This run uses the IHP SG13G2 PDK with a modified .lib file. The gates' delay, capacitance and power values were changed, so the results differ from those of the original IHP SG13G2. The other PDK files (.lef, .gds, wire RC) are unchanged.

<file path="src/rtl/burst_addr_decoder.sv">
// AXI-style burst address decoder: expands one FIXED/INCR/WRAP request into per-beat
// word/byte offsets inside a 2^(OffsetWidth+2)-byte window. WRAP support is built only with BURST_ADDR_DECODER_WRAP_EN.
module burst_addr_decoder #(
    parameter logic [31:0] BaseAddr    = 32'h0000_0000,
    parameter int          OffsetWidth = 6
) (
    input  logic                   aclk,
    input  logic                   aresetn,
    input  logic                   a_valid,
    output logic                   a_ready,
    input  logic [31:0]            a_addr,
    input  logic [7:0]             a_len,
    input  logic [1:0]             a_burst,
    output logic                   b_valid,
    input  logic                   b_ready,
    output logic [OffsetWidth-1:0] word_offset,
    output logic [1:0]             byte_offset,
    output logic                   b_last,
    output logic                   b_error
);

    typedef enum logic {IDLE, BURST} state_e;
    localparam logic [1:0] FIXED = 2'd0;
    localparam logic [1:0] INCR  = 2'd1;
    localparam logic [1:0] WRAP  = 2'd2;

    state_e      state_q, state_d;
    logic [31:0] addr_q, addr_d;
    logic [7:0]  cnt_q, cnt_d;
    logic [7:0]  len_q, len_d;
    logic [1:0]  mode_q, mode_d;
    logic        illegal_q, illegal_d;

    logic        accept, advance;
    logic        wrap_bad, req_illegal;
    logic [31:0] wrap_mask, next_addr;

    assign accept  = a_valid && (state_q == IDLE);
    assign advance = b_ready && (state_q == BURST);

    always_ff @(posedge aclk or negedge aresetn) begin
        if (!aresetn) begin
            state_q   <= IDLE;
            addr_q    <= '0;
            cnt_q     <= '0;
            len_q     <= '0;
            mode_q    <= FIXED;
            illegal_q <= 1'b0;
        end else begin
            state_q   <= state_d;
            addr_q    <= addr_d;
            cnt_q     <= cnt_d;
            len_q     <= len_d;
            mode_q    <= mode_d;
            illegal_q <= illegal_d;
        end
    end

    always_comb begin
        state_d = state_q;
        case (state_q)
            IDLE:    if (accept) state_d = BURST;
            BURST:   if (advance && cnt_q == 8'd0) state_d = IDLE;
            default: state_d = IDLE;
        endcase
    end

    // Illegal bursts still walk an INCR sequence so the consumer sees every beat, all flagged.
    always_comb begin
`ifdef BURST_ADDR_DECODER_WRAP_EN
        wrap_bad = !(a_len inside {8'd1, 8'd3, 8'd7, 8'd15}) || (a_addr[1:0] != 2'b00) ||
                   (({24'd0, a_len} + 32'd1) > (32'd1 << OffsetWidth));
`else
        wrap_bad = 1'b1;
`endif
        req_illegal = (a_burst == 2'd3) || ((a_burst == WRAP) && wrap_bad);
    end

    always_comb begin
        wrap_mask = {22'd0, len_q, 2'b11};
        case (mode_q)
            FIXED:   next_addr = addr_q;
            WRAP:    next_addr = (addr_q & ~wrap_mask) | ((addr_q + 32'd4) & wrap_mask);
            default: next_addr = (addr_q & ~32'd3) + 32'd4;
        endcase
    end

    always_comb begin
        addr_d    = addr_q;
        cnt_d     = cnt_q;
        len_d     = len_q;
        mode_d    = mode_q;
        illegal_d = illegal_q;
        if (accept) begin
            addr_d    = a_addr;
            cnt_d     = a_len;
            len_d     = a_len;
            mode_d    = req_illegal ? INCR : a_burst;
            illegal_d = req_illegal;
        end else if (advance && cnt_q != 8'd0) begin
            addr_d = next_addr;
            cnt_d  = cnt_q - 8'd1;
        end
    end

    always_comb begin
        a_ready     = (state_q == IDLE);
        b_valid     = (state_q == BURST);
        word_offset = '0;
        byte_offset = '0;
        b_last      = 1'b0;
        b_error     = 1'b0;
        if (state_q == BURST) begin
            word_offset = addr_q[OffsetWidth+1:2];
            byte_offset = addr_q[1:0];
            b_last      = (cnt_q == 8'd0);
            b_error     = illegal_q || (addr_q[31:OffsetWidth+2] != BaseAddr[31:OffsetWidth+2]);
        end
    end

endmodule

</file>
<file path="config.mk">
export PLATFORM = ihp-sg13g2
export DESIGN_NAME = burst_addr_decoder
export DESIGN_NICKNAME = d
export VERILOG_FILES = /design/src/rtl/burst_addr_decoder.sv
export SDC_FILE = /design/constraint.sdc
export NUM_CORES = 1
export LEC_CHECK = 0
export BUFFER_PORTS_ARGS = -buffer_cell sg13g2_buf_1
export CAP_MARGIN = 15
export CORE_AREA = 24 24 123 126
export DETAILED_ROUTE_END_ITERATION = 10
export DIE_AREA = 0 0 147 150
export HOLD_SLACK_MARGIN = 0.1
export LIB_FILES = /design/modified/sg13g2_stdcell_typ_1p20V_25C.lib
export PLACE_DENSITY = 0.72
export RECOVER_POWER = 50
export SLEW_MARGIN = 20
export SYNTH_ARGS = -nofsm -noshare
export SYNTH_HDL_FRONTEND = slang
export SYNTH_SLANG_ARGS = --single-unit
export TNS_END_PERCENT = 30
</file>
<file path="constraint.sdc">
create_clock -name aclk -period 2.3 [get_ports aclk]
set_clock_uncertainty 0.1 [all_clocks]
set_input_delay 0.69 -clock aclk [delete_from_list [all_inputs] [get_ports aclk]]
set_output_delay 0.69 -clock aclk [all_outputs]
set_load 0.01 [all_outputs]
</file>
<file path="ihp-sg13g2_excerpts/config.mk">
# Excerpt of ihp-sg13g2/config.mk
# A value set with ?= is a default, which the design's own settings replace.
export DONT_USE_CELLS += \
sg13g2_lgcp_1 \
sg13g2_sighold \
sg13g2_slgcp_1 \
sg13g2_dfrbp_2
export IO_PLACER_V ?= Metal2
export IO_PLACER_H ?= Metal3
export CORE_MARGIN ?= 17.5
export PLACE_DENSITY ?= 0.65
export MIN_ROUTING_LAYER    ?= Metal2
export MAX_ROUTING_LAYER    ?= Metal5
</file>
<file path="ihp-sg13g2_excerpts/tech.lef">
# Excerpt of ihp-sg13g2/lef/sg13g2_tech.lef
LAYER Metal2
  TYPE ROUTING ;
  DIRECTION VERTICAL ;
  PITCH 0.48 ;
  WIDTH 0.20 ;
END Metal2
LAYER Metal3
  TYPE ROUTING ;
  DIRECTION HORIZONTAL ;
  PITCH 0.42 ;
  WIDTH 0.20 ;
END Metal3
LAYER Metal4
  TYPE ROUTING ;
  DIRECTION VERTICAL ;
  PITCH 0.48 ;
  WIDTH 0.20 ;
END Metal4
LAYER Metal5
  TYPE ROUTING ;
  DIRECTION HORIZONTAL ;
  PITCH 0.42 ;
  WIDTH 0.20 ;
END Metal5
# Excerpt of ihp-sg13g2/lef/sg13g2_stdcell.lef
SITE CoreSite
  CLASS CORE ;
  SIZE 0.48 BY 3.78 ;
END CoreSite
</file>
<file path="ihp-sg13g2_excerpts/setRC.tcl">
# Excerpt of ihp-sg13g2/setRC.tcl
# kohm/um and pF/um, for estimates until the routed wires are extracted.
set_layer_rc -layer Metal2 -resistance 2.53519E-03 -capacitance 1.69121E-04
set_layer_rc -layer Metal3 -resistance 1.54329E-03 -capacitance 1.82832E-04
set_layer_rc -layer Metal4 -resistance 6.31424E-04 -capacitance 1.66454E-04
set_layer_rc -layer Metal5 -resistance 6.84051E-04 -capacitance 8.57431E-05
set_wire_rc -signal -resistance 2.07259E-03 -capacitance 1.73072E-04
set_wire_rc -clock -resistance 2.48603E-03 -capacitance 1.44812E-04
</file>
<file path="ihp-sg13g2_excerpts/modified/cells.lib">
/* modified .lib (not the original values) */
/* An excerpt, not the whole library; the values are the modified ones that the flow read. Cells:
   for some kinds of gate, the type with the most total area after synthesis (run 1). Some cells of
   the worst setup path after synthesis (run 1) are included. Some of that path's arcs have their
   delay table, with only the index points near the path's slews and loads. Where several tables fit
   an arc's edges, the slowest sets its delay; tables that set no delay on this path are left out.
   The other tables are samples, cut to their first index points. Other cells, attributes and tables
   are omitted. */
/* /design/modified/sg13g2_stdcell_typ_1p20V_25C.lib (modified) */
library (sg13g2_stdcell_typ_1p20V_25C) {
  delay_model : table_lookup;
  capacitive_load_unit (1,pf);
  leakage_power_unit : "1pW";
  time_unit : "1ns";
  voltage_unit : "1V";
  input_threshold_pct_fall : 50;
  input_threshold_pct_rise : 50;
  nom_voltage : 1.2;
  output_threshold_pct_fall : 50;
  output_threshold_pct_rise : 50;
  slew_lower_threshold_pct_fall : 20;
  slew_lower_threshold_pct_rise : 20;
  slew_upper_threshold_pct_fall : 80;
  slew_upper_threshold_pct_rise : 80;
  power_lut_template (POWER_7x7ds1) {
    variable_1 : input_transition_time;
    variable_2 : total_output_net_capacitance;
  }
  lu_table_template (TIMING_DELAY_7x7ds1) {
    variable_1 : input_net_transition;
    variable_2 : total_output_net_capacitance;
  }
  power_lut_template (passive_POWER_7x1ds1) {
    variable_1 : input_transition_time;
  }
  cell (sg13g2_a21o_1) {
    area : 12.7008;
    pin (X) {
      direction : "output";
      function : "((A1*A2)+B1)";
      max_capacitance : 0.3;
      timing () {
        related_pin : "B1";
        timing_sense : positive_unate;
        timing_type : combinational;
        when : "(A1 * !A2)";
        cell_fall (TIMING_DELAY_7x7ds1) {
          index_1 ("0.0186, 0.0966");
          index_2 ("0.001, 0.0234, 0.039");
          values ( \
            "0.149633, 0.25689, 0.316564", \
            "0.203433, 0.311308, 0.37151" \
          );
        }
      }
    }
    pin (A1) {
      direction : "input";
      capacitance : 0.00263605;
    }
    pin (A2) {
      direction : "input";
      capacitance : 0.00272312;
    }
    pin (B1) {
      direction : "input";
      capacitance : 0.00255268;
    }
  }
  cell (sg13g2_a21oi_1) {
    area : 9.072;
    cell_leakage_power : 121.346;
    pin (Y) {
      direction : "output";
      function : "!((A1*A2)+B1)";
      max_capacitance : 0.3;
    }
    pin (A1) {
      direction : "input";
      capacitance : 0.0029235;
    }
    pin (A2) {
      direction : "input";
      capacitance : 0.00295801;
    }
    pin (B1) {
      direction : "input";
      capacitance : 0.00279194;
    }
  }
  cell (sg13g2_and2_1) {
    area : 9.072;
    cell_leakage_power : 88.0704;
    pin (X) {
      direction : "output";
      function : "(A*B)";
      max_capacitance : 0.3;
      timing () {
        related_pin : "A";
        timing_sense : positive_unate;
        timing_type : combinational;
        cell_rise (TIMING_DELAY_7x7ds1) {
          index_1 ("0.0186, 0.0966");
          index_2 ("0.001, 0.0234, 0.039");
          values ( \
            "0.106739, 0.217482, 0.287844", \
            "0.158564, 0.270874, 0.341114" \
          );
        }
      }
    }
    pin (A) {
      direction : "input";
      capacitance : 0.00254256;
    }
    pin (B) {
      direction : "input";
      capacitance : 0.00253612;
    }
  }
  cell (sg13g2_buf_1) {
    area : 7.2576;
    cell_leakage_power : 62.8807;
    pin (X) {
      direction : "output";
      function : "A";
      max_capacitance : 0.3;
    }
    pin (A) {
      direction : "input";
      capacitance : 0.00201442;
    }
  }
  cell (sg13g2_buf_4) {
    area : 14.5152;
    pin (X) {
      direction : "output";
      function : "A";
      max_capacitance : 1.2;
      timing () {
        related_pin : "A";
        timing_sense : positive_unate;
        timing_type : combinational;
        cell_fall (TIMING_DELAY_7x7ds1) {
          index_1 ("0.0186, 0.0966");
          index_2 ("0.001, 0.0936, 0.156");
          values ( \
            "0.0705624, 0.14311, 0.183127", \
            "0.112825, 0.186512, 0.226706" \
          );
        }
      }
    }
    pin (A) {
      direction : "input";
      capacitance : 0.00329491;
    }
  }
  cell (sg13g2_dfrbpq_1) {
    area : 48.9888;
    cell_leakage_power : 428.833;
    pin (Q) {
      direction : "output";
      function : "IQ";
      max_capacitance : 0.3;
      timing () {
        related_pin : "CLK";
        timing_sense : non_unate;
        timing_type : rising_edge;
        cell_rise (TIMING_DELAY_7x7ds1) {
          index_1 ("0.0186, 0.0966");
          index_2 ("0.001, 0.0234");
          values ( \
            "0.193827, 0.274729", \
            "0.240415, 0.32203" \
          );
        }
      }
    }
    pin (CLK) {
      direction : "input";
      capacitance : 0.00232653;
      internal_power () {
        rise_power (passive_POWER_7x1ds1) {
          index_1 ("0.0186, 0.0966, 0.174");
          values ( \
            "0.0122619, 0.0118332, 0.0118625" \
          );
        }
      }
    }
    pin (D) {
      direction : "input";
      capacitance : 0.00119248;
    }
    pin (RESET_B) {
      direction : "input";
      capacitance : 0.00427279;
    }
    ff (IQ,IQN) {
      clear : "RESET_B'";
      clocked_on : "CLK";
      next_state : "D";
    }
  }
  cell (sg13g2_inv_1) {
    area : 5.4432;
    cell_leakage_power : 37.8019;
    pin (Y) {
      direction : "output";
      function : "!(A)";
      max_capacitance : 0.3;
      timing () {
        related_pin : "A";
        timing_sense : negative_unate;
        timing_type : combinational;
        cell_rise (TIMING_DELAY_7x7ds1) {
          index_1 ("0.0186, 0.0966, 0.174");
          index_2 ("0.001, 0.0234");
          values ( \
            "0.0248833, 0.102725", \
            "0.0481984, 0.154129", \
            "0.0598458, 0.194846" \
          );
        }
      }
    }
    pin (A) {
      direction : "input";
      capacitance : 0.00217926;
    }
  }
  cell (sg13g2_mux2_1) {
    area : 18.144;
    cell_leakage_power : 184.754;
    pin (X) {
      direction : "output";
      function : "(!S*A0)+(S*A1)";
      max_capacitance : 0.3;
      timing () {
        related_pin : "A0";
        timing_sense : positive_unate;
        timing_type : combinational;
        cell_rise (TIMING_DELAY_7x7ds1) {
          index_1 ("0.0186, 0.0966, 0.174");
          index_2 ("0.001, 0.0234");
          values ( \
            "0.130641, 0.247419", \
            "0.189366, 0.306694", \
            "0.229328, 0.348133" \
          );
        }
      }
    }
    pin (A0) {
      direction : "input";
      capacitance : 0.00211322;
    }
    pin (A1) {
      direction : "input";
      capacitance : 0.0021923;
    }
    pin (S) {
      direction : "input";
      capacitance : 0.00383824;
    }
  }
  cell (sg13g2_nand2_1) {
    area : 7.2576;
    cell_leakage_power : 58.4968;
    pin (Y) {
      direction : "output";
      function : "!(A*B)";
      max_capacitance : 0.3;
      timing () {
        related_pin : "B";
        timing_sense : negative_unate;
        timing_type : combinational;
        cell_fall (TIMING_DELAY_7x7ds1) {
          index_1 ("0.0186, 0.0966");
          index_2 ("0.001, 0.0234");
          values ( \
            "0.0333079, 0.121766", \
            "0.0567097, 0.156807" \
          );
        }
      }
    }
    pin (A) {
      direction : "input";
      capacitance : 0.00202015;
    }
    pin (B) {
      direction : "input";
      capacitance : 0.00208468;
    }
  }
  cell (sg13g2_nor4_1) {
    area : 10.8864;
    cell_leakage_power : 93.7761;
    pin (Y) {
      direction : "output";
      function : "!(A+B+C+D)";
      max_capacitance : 0.3;
      timing () {
        related_pin : "B";
        timing_sense : negative_unate;
        timing_type : combinational;
        cell_rise (TIMING_DELAY_7x7ds1) {
          index_1 ("0.0186, 0.0966");
          index_2 ("0.001, 0.0234, 0.039");
          values ( \
            "0.104315, 0.355147, 0.527395", \
            "0.127873, 0.379861, 0.552671" \
          );
        }
      }
    }
    pin (A) {
      direction : "input";
      capacitance : 0.00292701;
    }
    pin (B) {
      direction : "input";
      capacitance : 0.00294294;
    }
    pin (C) {
      direction : "input";
      capacitance : 0.00291288;
    }
    pin (D) {
      direction : "input";
      capacitance : 0.00277594;
    }
  }
  cell (sg13g2_o21ai_1) {
    area : 9.072;
    cell_leakage_power : 69.652;
    pin (Y) {
      direction : "output";
      function : "!((A1+A2)*B1)";
      max_capacitance : 0.3;
      timing () {
        related_pin : "A2";
        timing_sense : negative_unate;
        timing_type : combinational;
        cell_fall (TIMING_DELAY_7x7ds1) {
          index_1 ("0.0966, 0.174, 0.3294");
          index_2 ("0.001, 0.0234, 0.039");
          values ( \
            "0.0957254, 0.258174, 0.357648", \
            "0.115165, 0.302408, 0.406598", \
            "0.138162, 0.37364, 0.490374" \
          );
        }
      }
      internal_power () {
        related_pin : "B1";
        rise_power (POWER_7x7ds1) {
          index_1 ("0.0186, 0.0966, 0.174");
          index_2 ("0.001, 0.0234, 0.039");
          values ( \
            "0.00162257, 0.00211461, 0.00210731", \
            "0.00147563, 0.00188848, 0.00192582", \
            "0.00161769, 0.00174989, 0.00188053" \
          );
        }
      }
    }
    pin (A1) {
      direction : "input";
      capacitance : 0.00306811;
    }
    pin (A2) {
      direction : "input";
      capacitance : 0.00303995;
    }
    pin (B1) {
      direction : "input";
      capacitance : 0.00292076;
    }
  }
  cell (sg13g2_or4_1) {
    area : 14.5152;
    cell_leakage_power : 86.8763;
    pin (X) {
      direction : "output";
      function : "(A+B+C+D)";
      max_capacitance : 0.3;
      timing () {
        related_pin : "A";
        timing_sense : positive_unate;
        timing_type : combinational;
        cell_rise (TIMING_DELAY_7x7ds1) {
          index_1 ("0.0186, 0.0966, 0.174");
          index_2 ("0.001, 0.0234, 0.039");
          values ( \
            "0.117537, 0.238712, 0.315594", \
            "0.192496, 0.313405, 0.390313", \
            "0.244294, 0.367352, 0.44398" \
          );
        }
      }
    }
    pin (A) {
      direction : "input";
      capacitance : 0.00214792;
    }
    pin (B) {
      direction : "input";
      capacitance : 0.00207263;
    }
    pin (C) {
      direction : "input";
      capacitance : 0.00204544;
    }
    pin (D) {
      direction : "input";
      capacitance : 0.0019773;
    }
  }
  cell (sg13g2_xnor2_1) {
    area : 14.5152;
    cell_leakage_power : 210.348;
    pin (Y) {
      direction : "output";
      function : "!(A^B)";
      max_capacitance : 0.3;
      timing () {
        related_pin : "B";
        timing_sense : positive_unate;
        timing_type : combinational;
        when : "A";
        cell_rise (TIMING_DELAY_7x7ds1) {
          index_1 ("0.0966, 0.174, 0.3294");
          index_2 ("0.001, 0.0234, 0.039");
          values ( \
            "0.156516, 0.263113, 0.330514", \
            "0.189819, 0.29781, 0.365535", \
            "0.236859, 0.348746, 0.416144" \
          );
        }
      }
      internal_power () {
        related_pin : "B";
        rise_power (POWER_7x7ds1) {
          index_1 ("0.0186, 0.0966, 0.174");
          index_2 ("0.001, 0.0234");
          values ( \
            "0.0093865, 0.00934749", \
            "0.00898861, 0.00917464", \
            "0.0089952, 0.00919109" \
          );
        }
      }
    }
    pin (A) {
      direction : "input";
      capacitance : 0.00387904;
    }
    pin (B) {
      direction : "input";
      capacitance : 0.00351093;
    }
  }
}
</file>
# results with the modified .lib
# Word level (Yosys, flattened, before mapping)
# Cells that the tools add are included.
# Widths: inputs -> output; s select.
[word_totals]
mem_bits_rw = 0
in_bits = 46
memories = 0
register_bits = 52
latchBits = 0
romBits = 0
[classes]
n_reduce_logical = 12
mux = 13
n_div = 0
bitwise = 5
mul = 0
addsub = 3
n_eq_ne = 4
magnitude_cmp = 0
shifts = 0
[op_table]
columns = ["cell", "count"]
rows = [
  ["$add 32x3->32 const B", 2],
  ["$mux 32", 2],
  ["$pmux 32 s2", 1],
  ["$and 32x10->32", 1],
  ["$and 32x32->32", 1],
  ["$not 10->32", 1],
  ["$or 32x32->32", 1],
  ["$reduce_bool 24->1", 1],
  ["$mux 8", 2],
  ["$logic_not 8->1", 1],
  ["$reduce_bool 8->1", 1],
  ["$sub 8x1->8 const B", 1],
  ["$eq 2x2->1 const B", 3],
  ["$mux 6", 1],
  ["$logic_and 1x1->1", 4],
  ["$mux 1", 4],
  ["$mux 2", 2],
  ["$logic_not 2->1", 1],
  ["$logic_or 1x1->1", 2],
  ["$ne 2x2->1 const B", 1],
  ["$pmux 1 s2", 1],
  ["$reduce_and 2->1", 1],
  ["$reduce_bool 2->1", 1],
  ["$not 1->1", 1],
]

# Longest topological paths before layout
# Gate-level depths: netlist (run 1).
[depth]
word_depth = 6
mapped_depth = 8

# Worst setup path before layout (run 1)
# Ideal clock, no wire load.
[synth_path]
kind = "input -> register"
start = "input port b_ready"
end = "register addr_q[8]"
n_path_buf = 2
setup_slack_ns = 0.397
setup_ns = 0.161
path_stages = 7
arrival_time_ns = 1.643
cell_sequence = "nand2_1 -> a21o_1 -> buf_2 -> buf_4 -> nor4_1 -> xnor2_1 -> o21ai_1"
[synth_via]
elab_chain_len = 4
[synth_lines]
columns = ["element", "line", "text"]
rows = [
  ["start, declared", "15", "input logic b_ready,"],
  ["$logic_and 1x1->1", "39", "assign advance = b_ready && (state_q == BURST);"],
  ["$logic_and 1x1->1", "100", "end else if (advance && cnt_q != 8'd0) begin"],
  ["$reduce_bool 2->1 (no source line)", "--", ""],
  ["$reduce_and 2->1 (no source line)", "--", ""],
  ["end signal, assigned", "51", "addr_q <= addr_d;"],
  ["end, declared", "28", "logic [31:0] addr_q, addr_d;"],
]
# Every way passes these cells.
# A chain may end at the register's enable or synchronous reset.

# Worst setup path in the final report (run 1)
[layout_path]
start = "register cnt_q[0]"
end = "output port b_last"
[layout_via]
elab_chain_len = 2
[layout_lines]
columns = ["element", "line", "text"]
rows = [
  ["start, declared", "29", "logic [7:0] cnt_q, cnt_d;"],
  ["start signal, assigned", "52", "cnt_q <= cnt_d;"],
  ["$logic_not 8->1", "116", "b_last = (cnt_q == 8'd0);"],
  ["$mux 1", "113", "if (state_q == BURST) begin"],
  ["end, declared", "18", "output logic b_last,"],
]
# Every way passes these cells.

# The excerpt's cells in the synthesized netlist (run 1)
[synth_cells_by_type]
columns = ["lib_cell", "count", "total_area_um2"]
rows = [
  ["dfrbpq_1", 43, 2106.5],
  ["xnor2_1", 28, 406.4],
  ["o21ai_1", 42, 381.0],
  ["nand2_1", 47, 341.1],
  ["nor4_1", 17, 185.1],
  ["and2_1", 10, 90.7],
  ["buf_1", 11, 79.8],
  ["inv_1", 12, 65.3],
  ["a21oi_1", 5, 45.4],
  ["buf_4", 3, 43.5],
  ["or4_1", 3, 43.5],
  ["mux2_1", 1, 18.1],
  ["a21o_1", 1, 12.7],
  ["types not in the excerpt (12)", 66, 754.8],
  ["all cells", 289, 4574.1],
]

# Cell delays on the worst setup path before layout (run 1)
# Ideal clock, no wire load.
[synth_path_start]
kind = "input -> register"
input_arrival_ns = 0.6900
[synth_arcs]
columns = ["lib_cell", "arc", "edges", "input_transition_ns", "fanout", "output_load_pF", "arc_delay_ns", "out_arrival_ns"]
rows = [
  ["nand2_1", "B->Y", "rise->fall", 0.0000, 4, 0.0109, 0.0656, 0.7556],
  ["a21o_1", "B1->X", "fall->fall", 0.0778, 2, 0.0044, 0.2070, 0.9626],
  ["buf_2", "A->X", "fall->fall", 0.0538, 10, 0.0291, 0.1306, 1.0931],
  ["buf_4", "A->X", "fall->fall", 0.0645, 10, 0.0431, 0.1287, 1.2218],
  ["nor4_1", "B->Y", "fall->rise", 0.0543, 1, 0.0035, 0.1434, 1.3653],
  ["xnor2_1", "B->Y", "rise->rise", 0.1168, 1, 0.0032, 0.1758, 1.5410],
  ["o21ai_1", "A2->Y", "rise->fall", 0.1135, 1, 0.0012, 0.1015, 1.6425],
]
[synth_path_end]
arrival_time_ns = 1.6425
required_ns = 2.0391
setup_slack_ns = 0.3966

# results with the modified .lib
==> results of run 1 <==
==> layout make-up <==
type                       count  area share [%]
multi-input combinational    215            42.0
sequential                    43            40.3
timing repair buffer          93            13.1
clock buffer                  14            3.37
inverter                      12            1.25
==> routing by layer <==
| metal | up-vias | routed length [um] |
|---|---|---|
| Metal5 | - | 0 |
| Metal4 | 0 | 99 |
| Metal3 | 28 | 4180 |
| Metal2 | 950 | 4480 |
| Metal1 | 1201 | - |
==> sequential cells by signal, indices dropped and copies added (netlist names) <==
name	count
b_valid	1
cnt_q	8
addr_q	32
mode_q	1
illegal_q	1
==> power by group through the flow <==
stage	Clock [mW]	Combinational [mW]	Sequential [mW]
after floorplan	0	0.534	1.81
after global placement	0	0.699	1.86
after detailed placement	0	0.718	1.87
after CTS	0.304	0.723	1.86
after global routing	0.337	0.813	1.89
final	0.297	0.710	1.85
==> synthesized netlist by cell type <==
cell type,count
nor4_1,17
nor2_1,10
nand2_1,47
buf_16,1
xor2_1,7
and4_1,2
buf_4,3
buf_2,4
and3_1,2
or4_1,3
buf_1,11
nand4_1,10
a21oi_1,5
nor4_2,5
xnor2_1,28
nor3_1,10
nor2b_1,2
inv_1,12
mux2_1,1
nand3_1,10
or2_1,3
dfrbpq_1,43
a21o_1,1
and2_1,10
o21ai_1,42
==> worst max-delay path: stages (launching register included) <==
cell and delay (ns):
dfrbpq_1 0.26, nor4_1 0.25, and2_1 0.25, and2_1 0.16
buf_1 0.12
==> through the flow <==
step / power, mW / cells / cell area [sq um]
floorplan: 2.34 / 289 / 4570
global placement: 2.56 / 363 / 5070
detailed placement: 2.59 / 363 / 5070
CTS: 2.88 / 377 / 5250
global route: 3.04 / 377 / 5230
finish: 2.86 / 377 / 5230
==> kinds of logic after synthesis <==
family / share of synthesized area, %
flip-flops: 46.1
multiplexers: 0.397
XOR/XNOR: 11.1
AO/OA/AOI/OAI: 9.60
buffers and inverters: 5.91
AND/OR/NAND/NOR: 26.9
==> worst paths after layout <==
| path | startpoint | end | slack [ns] | cells past startpoint |
|---|---|---|---|---|
| max | cnt_q[0] | b_last | 0.19 | 4 |
| min reg2reg | addr_q[1] | addr_q[1] | 0.26 | 2 |
| min | addr_q[1] | addr_q[1] | 0.26 | 2 |
| min in group asynchronous | aresetn | addr_q[15] | 0.65 | 1 |
| max reg2reg | addr_q[2] | addr_q[31] | 0.37 | 6 |
| max in group asynchronous | aresetn | addr_q[25] | 0.89 | 3 |
==> run summary, run 1 <==
The detailed-route wire length per cell was 23.2 um; the overall via count from detail_route was 2179. At the pin with the least slew margin, the transition time is 0.242 ns. The busiest metal layer after global routing is Metal2. After the first detailed-routing iteration, the DRC count stood at 149.

The logic gate share of total power is 24.8%, and the post-synth net total is 335. Registers take 0.00211 sq mm. Entering global routing, the biggest net connects 9 pins.

The later pin in the worst-skew pair is clocked with a latency of 0.27 ns. The number of optimization iterations in the first detailed-route pass is 4. The post-synthesis register bit count came out at 43. For the initial antenna violation count, the log shows 0. The leakage power summed over all cells was 202 nW. After clock tree synthesis, the repair step resized 0 gates. For this run, the top clock speed supported by timing is 474 MHz. The number of endpoints failing setup at the final stage came out at 0. The gate count of the mapped netlist is 289.

The shortest period the worst path allows was 2.11 ns; the total clock buffers created by CTS was 9. After clock tree synthesis, the clock-pin slew on the worst setup and hold paths is 0.05 ns. TritonCTS built the clock tree. The worst setup path is launched from a flop.

Input and output buffers added on the ports amount to 57. For this design the ratio of total power to cell area is 547 mW/mm^2. Global routing consumed, on the Metal4 layer, 0% of the routing resources.

The area growth from synthesis to layout is 14.3%. Summed over its instances, the top area cell type makes up 46.1% of the synthesized netlist area. Setup repair after global routing left no endpoint under its margin. The number of levels in the clock H-tree was 3.

OpenSTA, run right after detailed placement, puts the worst setup slack at 0.0909 ns. For this design the top-level I/O count stands at 58. The Yosys warning count came out at 1.

The total of fill cells in the finished design was 584. The total count of hold-check failures in the final report came out at 0. Critical path start-end classification: reg -> out. The logs give 46.1% for the portion of the post-synthesis area used by sequential elements and 26 for the placement row count. The tightest hold path in the finished design has a slack of 0.261 ns. The fraction of the core area covered by cells at the end of the flow came out at 53.8%.

Number of nets in the final layout: 420. The largest voltage drop on the vdd net is 5080 uV. The average instance area after synthesis is 15.8 sq um. The logs give 0 for the number of max-cap violations and 0.0221 sq mm for the die area.

The initial utilization of the core area, before any placement, comes to 47.1%. After detailed routing, the number of vias per cell comes to 5.78. The via count of the first global-routing pass is 2275, and the standard cell core area is 0.00972 sq mm.

At the end of routability-driven placement, the weighted congestion stood at 0.540. The switching share of power is 24.6%, and the clock network fraction of total power is 10.4%. The worst path uses 91.7% of the clock period. The horizontal extent of the die came out at 147 um.

By area the synthesized netlist is led by dfrbpq_1, xnor2_1, o21ai_1. Summing every instance area after synthesis gives 0.00457 sq mm. The run gives 0 as the remaining antenna violation count.

Summed over all nets, the switching power comes to 703 uW. Global routing consumed, over all layers together, 5.67% of the routing resources. Of the cells placed in the final design, the portion with a size suffix greater than 1 is 6.10%.

At the worst endpoint, the arrival time is 1.32 ns. The number of antenna diodes in the final layout is 0. For this block, the routed nets add up to 8750 um of wire. STA puts the critical path data required time at 1.51 ns.

The share of total power dissipated in sequential elements is 64.8%. The tools report the half-perimeter wire length after placement as 7120 um. In the final layout, the multi-input gates occupy 0.00220 sq mm. The count of clock tree sinks was 43.

Measured along the y axis, the die boundary spans 150 um. The maximum root-to-sink buffer count is 2. The residual DRC count is 0. Along the worst path, the maximum fanout reaches 4.

The min-delay analysis places its worst path in the category reg -> reg. The tools report the master cell of the clock root buffer as buf_4. Cell internal power was estimated by the tool at 2.16 mW. The number of buffers inserted for hold repair after clock tree synthesis came out at 0. The flow ran to the end, and the final reports show no timing, DRC or antenna violations.

Global routing used 9.39% of the available Metal3 tracks. Number of pins exceeding their max-slew limit in the final report: 0. The total overflow left after global routing is 0. For the relative slew slack, the log shows 90.3%.

After synthesis, the netlist uses 25 different library cells. For the setup slack after layout, the log shows 0.192 ns. The top cell types in the final layout, fill and taps aside, are buf_1, nand2_1, dfrbpq_1. The commonest non-fill, non-tap cell in the layout was buf_1.

For the max-fanout violation count, the log shows 0. The first global-routing pass estimated 13900 um of wire. Global routing consumed, on the Metal2 layer, 13.8% of the routing resources. Leading area contributor after synthesis: dfrbpq_1. The worst setup path is captured at an output pin. After routing, the total negative slack on setup checks comes to 0 ns. The tools report the setup fix buffers added after clock tree synthesis as 0.

Tap insertion was completed with 0 tapcells.
(Power assumes the default switching activity.)
==> run 2: changes to the inputs <==
--- a/config.mk
+++ b/config.mk
@@ -5,14 +5,15 @@
 export SDC_FILE = /design/constraint.sdc
 export NUM_CORES = 1
 export LEC_CHECK = 0
+export ABC_AREA = 1
 export BUFFER_PORTS_ARGS = -buffer_cell sg13g2_buf_1
 export CAP_MARGIN = 15
-export CORE_AREA = 24 24 123 126
+export CORE_AREA = 24 24 126 129
 export DETAILED_ROUTE_END_ITERATION = 10
-export DIE_AREA = 0 0 147 150
+export DIE_AREA = 0 0 150 153
 export HOLD_SLACK_MARGIN = 0.1
 export LIB_FILES = /design/modified/sg13g2_stdcell_typ_1p20V_25C.lib
-export PLACE_DENSITY = 0.72
+export PLACE_DENSITY = 0.71
 export RECOVER_POWER = 50
 export SLEW_MARGIN = 20
 export SYNTH_ARGS = -nofsm -noshare
# results with the modified .lib
==> run summary, run 2 <==
Cells with a size suffix above 1 make up 9.81% of the layout. The most used standard cell by instance count after synthesis is nand2_1. The total overflow left after global routing is 0.

The critical path goes through nand2_2, nor3_2, nand4_1, nor3_2, nand4_1, nor2b_2, nand4_1, nor3_2, nand4_1, nor2b_2, nand4_1, nor2b_2, nand2_1, nand2b_1, nand2_1, nand2_2, nand2b_1, nand2_2. Placement row count: 27. The tools report the total of fill cells in the finished design as 627. The tools report the startpoint class of the critical path as a flop. After detailed placement, the design holds a cell count of 457. Dividing total power by cell area gives a power density of 487 mW/mm^2. For the largest voltage drop on the vdd net, the log shows 9950 uV.

Per report_power, the sequential group accounts for 60.8% of the total. The worst hold path belongs to the class reg -> reg. Detailed placement ended at an HPWL of 8090 um.

Setup repair after global routing could not meet its margin everywhere. Synthesis inferred 43 register bits. In this run the remaining antenna-violating nets after routing total 0. The analysis attributes to net switching a power of 704 uW.

Buffers inserted during clock tree synthesis total 9. The slew at the pin with the worst max-slew slack came out at 0.259 ns. The relative area change from synthesis to final layout was 16.1%; the worst setup timing slack at the placement stage was 0.0453 ns.

The top cell type by area accounts for 43.1% of the synthesized area. The tools report the gate count of the mapped netlist as 383. The most numerous cell type found on the critical path is nand4_1. The multi-input combinational cells in the finished layout cover a total of 0.00225 sq mm.

Hold timing on the final database bottoms out at a slack of 0.265 ns. Combinational cells account for 28.2% of the total power. The total count of hold-check failures in the final report is 0. Clock-pin slew was measured on the worst setup and hold paths at 0.05 ns. The tools report the fmax as 464 MHz.

Setup slack on the critical path of the routed design comes to 0.145 ns. The register with the most flip-flops in the final layout is addr_q. The leading area contributor after synthesis is dfrbpq_1. The placed instances occupy a cell area of 0.00540 sq mm. The logs give 0 for the initial antenna violation count and 0 for the number of pins exceeding their max-slew limit in the final report. STA classifies the critical path endpoint as a flop. The cell area after synthesis is 0.00489 sq mm, and the average instance area after synthesis is 12.8 sq um. Effective utilization at floorplan: 47.1%. The relative slew slack is 89.7%, and the final estimated routing congestion in global placement is 0.508. Sorting the synthesized cells by area gives the leading types as dfrbpq_1, nand2_1, o21ai_1. The standard cell core area is 0.0104 sq mm.

The worst register-to-register path begins at addr_q[2]. Clock network fraction of total power: 11.0%. The H-tree was split into 3 levels. The register with the most flip-flops in the layout has 32 of them. The run gives 2640 as the via count of the first global-routing pass.

The total of buffers placed on input and output ports came out at 57. The maximum root-to-sink buffer count was 2; the vias per cell was 5.58. The startpoint of the worst setup timing path was addr_q[2].

The run finished with clean final reports. The shortest period the worst path allows is 2.16 ns, and the number of max-cap violations is 0. In the final layout, the registers with the most flip-flops are addr_q: 32 flops, cnt_q: 8 flops. Entering global routing, the biggest net connects 9 pins.

Area of all sequential standard cells: 0.00212 sq mm. The horizontal extent of the die came out at 150 um. In the global route stage, overall resource usage came out at 5.93%. The worst setup path is of the reg -> reg kind. TritonCTS built the clock tree. The tools report the flop-to-flop setup slack as 0.14 ns.

Leaving out fill and tap cells, the most frequent cells in the layout are buf_1, nand2_1, inv_1. The routed design has 10000 um of wire. The Yosys warning count came out at 1. Sequential elements use 43.1% of the synthesized area.

The cell-internal power came out at 2.06 mW. Pin placement for this block handled 58 I/O pins. The master cell of the clock root buffer is buf_4. The routed layout has 2672 vias. Max-fanout violation count: 0. For this run, the slowest stage of the critical path takes 0.25 ns.

The run gives 0.00568 sq mm as the area of all placed cells without fillers. The logs give 2.32 ns for the required time of the worst setup path and 0 for the number of endpoints failing setup at the final stage. The switching share of power is 25.5%, and the source-to-sink clock delay at the later pin of the worst-skew pair is 0.26 ns. The cell with the biggest individual delay on the critical path is dfrbpq_2. The ratio of final minimum period to clock period is 93.7%. The logs give 119 for the iteration-0 DRC count of the detailed router and 522 for the number of nets in the final layout. For the final routed database, the setup TNS stands at 0 ns. Leakage power summed over all cells: 213 nW. Across the placement rows, the number of tap cells is 0. After synthesis, the netlist uses 25 different library cells.

The die covers 0.0230 sq mm. The run gives 43 as the count of clock tree sinks. Number of optimization iterations in the first detailed-route pass: 4. Of all nets on the critical path, the largest fanout is 4.

The finished layout holds 479 standard cells, fillers aside. Die height: 153 um. The first global-routing pass estimated 15600 um of wire. STA puts the critical path data arrival time at 2.18 ns. In this run the worst setup path terminates at addr_q[30].

The detailed-route wire length per cell is 20.9 um. Most frequently used flop master after synthesis: dfrbpq_1. Measured in cells, the most critical reg-to-reg path has a length of 18. After detailed routing, the number of remaining DRC violations is 0. The number of nets in the synthesized netlist is 429. The tools report the antenna diode instance count as 0. The endpoint of the worst register-to-register path is addr_q[30].

The commonest non-fill, non-tap cell in the layout is buf_1. In the synthesized netlist, the cells that appear most often are nand2_1, inv_1, o21ai_1.
[run 2: logic make-up after synthesis]
logic type,Yosys count,synth area share (%)
simple gates,166,27.8
xor+xnor,2,0.594
mux,4,1.48
flops,43,43.1
buf+inv,90,11.8
compound gates,78,15.3
[run 2: final cells by class]
class                      instances  share of cell area (%)
clock buffer                      14                    3.10
sequential                        43                    37.3
timing repair buffer             100                    12.9
inverter                          72                    7.07
multi-input combinational        250                    39.6
[run 2: layer usage]
layer | vias to the layer above | GRT usage (%) | wire length (um) | share of wire [%]
Metal4 | 2 | 0 | 286 | 2.9
Metal3 | 71 | 9.85 | 4500 | 45
Metal2 | 1160 | 14.3 | 5220 | 52
Metal1 | 1439 | - | - | -
Metal5 | - | 0 | 1 | 0.010
[run 2: worst min path at each step]
stage	cells after the start	slack, ns	to	start
after detailed placement	2	0.25	addr_q[18]	addr_q[18]
after global routing	2	0.29	addr_q[18]	addr_q[18]
after floorplan	2	0.23	addr_q[27]	addr_q[27]
after global placement	2	0.24	addr_q[18]	addr_q[18]
after CTS	2	0.27	addr_q[18]	addr_q[18]
final	2	0.26	addr_q[18]	addr_q[18]
[run 2: power by group through the flow]
stage	Combinational (mW)	Clock, mW	Sequential (mW)
floorplan	0.579	0	1.64
global placement	0.722	0	1.68
detailed placement	0.749	0	1.68
CTS	0.754	0.309	1.67
global route	0.895	0.343	1.71
finish	0.779	0.304	1.68
[run 2: metrics by stage]
| step | power [mW] | util (%) |
|---|---|---|
| floorplan | 2.22 | - |
| global placement | 2.40 | 52.0 |
| detailed placement | 2.43 | 52.0 |
| CTS | 2.73 | 53.7 |
| global route | 2.94 | 54.6 |
| finish | 2.76 | 54.6 |
[run 2: what timing repair did]
item	CTS	global route
endpoints found under the setup margin	1	21
resized for setup	2	19
pin swaps	0	2
hold buffers	0	0
setup buffers	0	8
[run 2: critical path: cells and delay by family (launching register included)]
kind | cells | cell delay (ns)
flops | 1 | 0.25
simple gates | 18 | 1.66
==> run 3: changes to the inputs <==
--- a/config.mk
+++ b/config.mk
@@ -8,9 +8,10 @@
 export ABC_AREA = 1
 export BUFFER_PORTS_ARGS = -buffer_cell sg13g2_buf_1
 export CAP_MARGIN = 15
-export CORE_AREA = 24 24 126 129
+export CORE_AREA = 35 35 137 140
+export CTS_CLUSTER_DIAMETER = 200
 export DETAILED_ROUTE_END_ITERATION = 10
-export DIE_AREA = 0 0 150 153
+export DIE_AREA = 0 0 172 175
 export HOLD_SLACK_MARGIN = 0.1
 export LIB_FILES = /design/modified/sg13g2_stdcell_typ_1p20V_25C.lib
 export PLACE_DENSITY = 0.71
# results with the modified .lib
==> run summary, run 3 (synthesized netlist as in run 2, its figures left out) <==
The die is 172 um wide. After layout, the minimum clock period comes to 2.16 ns. Commonest non-fill, non-tap cell in the layout: buf_1.

The detailed router placed 2680 vias in this run. Wire segments on Metal3 add up to 5040 um in the final route. Across the whole layout, storage elements account for 0.00211 sq mm. Buffers inserted during clock tree synthesis total 9. Prior to clock tree synthesis, the placed netlist has a worst setup slack of 0.0735 ns. The power per cell area came out at 481 mW/mm^2. The clock network fraction of total power was 10.8%; the vias per cell was 5.51. For this run, the detailed router's first-pass iteration total came to 4. Setup slack on the critical path of the routed design comes to 0.138 ns. On the critical path, the stage with the largest delay is an instance of dfrbpq_2.

Fmax: 463 MHz. After detailed routing, the wire length on Metal2 is 5410 um. For the largest voltage drop on the vdd net, the log shows 5900 uV. The critical path starts at cnt_q[0].

The initial antenna violation count is 0. The logs give 47.1% for the effective utilization at floorplan and 1.37 ns for the data arrival time of the worst path. Cells with a size suffix above 1 make up 9.26% of the layout. STA classifies the critical path startpoint as a flop. The total of buffers placed on input and output ports is 57. In this run the worst hold path is classified as reg -> reg. The first global-routing pass estimated 16400 um of wire. The floorplan step set the die height to 175 um.

TritonCTS built the clock tree. The hold path startpoint is addr_q[18]. The iteration-0 DRC count of the detailed router was 126; the logic gate share of total power was 28.4%. The analysis attributes to net switching a power of 701 uW. In the final layout, the registers with the most flip-flops are addr_q: 32 flops, cnt_q: 8 flops. Kind of end point of the critical path: an output pin. The logs give 0 for the max-fanout violation count and 10600 um for the final wirelength. For the placement row count, the log shows 27.

The number of antenna diodes in the final layout is 0. Once detail routing completed, the nets flagged for antenna violations numbered 0. The switching share of power was 25.5%; the residual DRC count was 0. The via count of the first global-routing pass was 2681; the leakage power summed over all cells was 210 nW.

For the total count of hold-check failures in the final report, the log shows 0. Setup repair after global routing could not meet its margin everywhere. During tapcell insertion the tool placed 0 well taps.

The logs give 0.00225 sq mm for the area occupied by multi-input gates and 0.530 for the final estimated routing congestion in global placement. After global routing the overflow that remains totals 0. Clock tree synthesis found a total of 43 sinks.

The register with the most flip-flops in the layout has 32 of them. For this run, the post-layout net count is 529. The half-perimeter wire length after placement is 8660 um. For this run, the slowest stage of the critical path takes 0.25 ns. Dividing the detail-routed wire length by the instance count gives 21.8 um. From synthesis to final layout, the design area changed by 17.1%.

The required time of the worst setup path was 1.51 ns. The cell-internal power came out at 2.05 mW. The total of fill cells in the finished design came out at 632. After floorplanning, the core was sized to cover 0.0104 sq mm. The die covers 0.0301 sq mm.

For the number of pins exceeding their max-slew limit in the final report, the log shows 0. The tool flagged a number of max-cap violations equal to 0. The final total negative setup slack is 0 ns. At the pin with the least slew margin, the transition time is 0.230 ns.

Headroom to the max-slew limit came out at 90.8%. Number of ports placed on the die boundary: 58. Traced cell by cell, the critical path runs through nor2_2, nand2_1, nor2_1, inv_1, nor2_1, inv_1, nor2_2, nand2_1, nor2_2, inv_1, nor2_1, buf_2.

After clock tree synthesis, the clock-pin slew on the worst setup and hold paths is 0.05 ns. The origin of the critical flop-to-flop path is addr_q[4]. Setup violations remaining at the end of the flow were counted as 0. The share of total power dissipated in sequential elements is 60.9%. The routed design uses 140 um of Metal4 wire.

The maximum root-to-sink buffer count was 2; the total routing usage reported by global routing was 4.79%. The flow ran to the end, and the final reports show no timing, DRC or antenna violations. The master cell of the clock root buffer was buf_4. The ratio of final minimum period to clock period is 94.0%, and the number of levels in the clock H-tree is 3. In this run the worst path has a maximum fanout of 4. Entering global routing, the biggest net connects 9 pins.

The critical path start-end classification is reg -> out. The library cells used most frequently in the layout, excluding fill and tap cells, are buf_1, nand2_1, inv_1. For this design, the CTS-stage hold fixing added 0 buffers.

The clock reaches the later pin of the worst-skew pair after 0.26 ns. The register ranked first by flip-flop count was addr_q.
==> run 3: layer usage <==
layer / up-vias / GRT usage [%] / part of all wire, %
Metal1: 1459 / - / -
Metal4: 0 / 0 / 1.3
Metal3: 40 / 8.34 / 48
Metal5: - / 0 / 0
Metal2: 1181 / 11.1 / 51
==> run 3: through the flow <==
step | hold slack, ns | cell area (sq um) | power, mW | util, % | instances
6_report | 0.267 | 5720 | 2.75 | 55.1 | 486
5_1_grt | 0.301 | 5720 | 2.93 | 55.1 | 486
4_1_cts | 0.275 | 5590 | 2.73 | 53.8 | 474
3_5_place_dp | 0.256 | 5410 | 2.44 | 52.1 | 460
3_3_place_gp | 0.253 | 5410 | 2.40 | 52.1 | 460
2_1_floorplan | 0.225 | 4890 | 2.22 | - | 383
==> run 3: what timing repair did <==
item,4_1_cts,5_1_grt
setup buffers,0,12
setup endpoints to repair,1,16
gates resized for setup,1,15
hold endpoints to repair,0,0
pin swaps,0,2
==> run 3: cell type report <==
| class | instances | area share [%] |
|---|---|---|
| inverter | 72 | 6.94 |
| sequential | 43 | 36.9 |
| multi-input combinational | 250 | 39.3 |
| clock buffer | 14 | 3.07 |
| timing repair buffer | 107 | 13.7 |
==> run 3: path summary, 6_finish.rpt <==
kind	end	slack [ns]	depth (start not counted)
max in group asynchronous	cnt_q[7]	0.84	3
worst max register to register	addr_q[28]	0.16	17
worst min-delay path	addr_q[18]	0.27	2
min in group asynchronous	addr_q[30]	0.69	1
worst min register to register	addr_q[18]	0.27	2
worst max-delay path	b_last	0.14	12
==> run 3: power groups by stage <==
stage / logic [mW] / registers, mW / clock network [mW]
2_1_floorplan: 0.579 / 1.64 / 0
5_1_grt: 0.898 / 1.70 / 0.331
3_5_place_dp: 0.759 / 1.68 / 0
6_report: 0.781 / 1.68 / 0.296
3_3_place_gp: 0.733 / 1.67 / 0
4_1_cts: 0.763 / 1.67 / 0.301
==> run 3: worst max-delay path: cells and delay by family, from the launching register on <==
kind / cells / cell delay, ns
AND/OR/NAND/NOR: 8 / 0.58
flip-flops: 1 / 0.25
buffers and inverters: 4 / 0.30
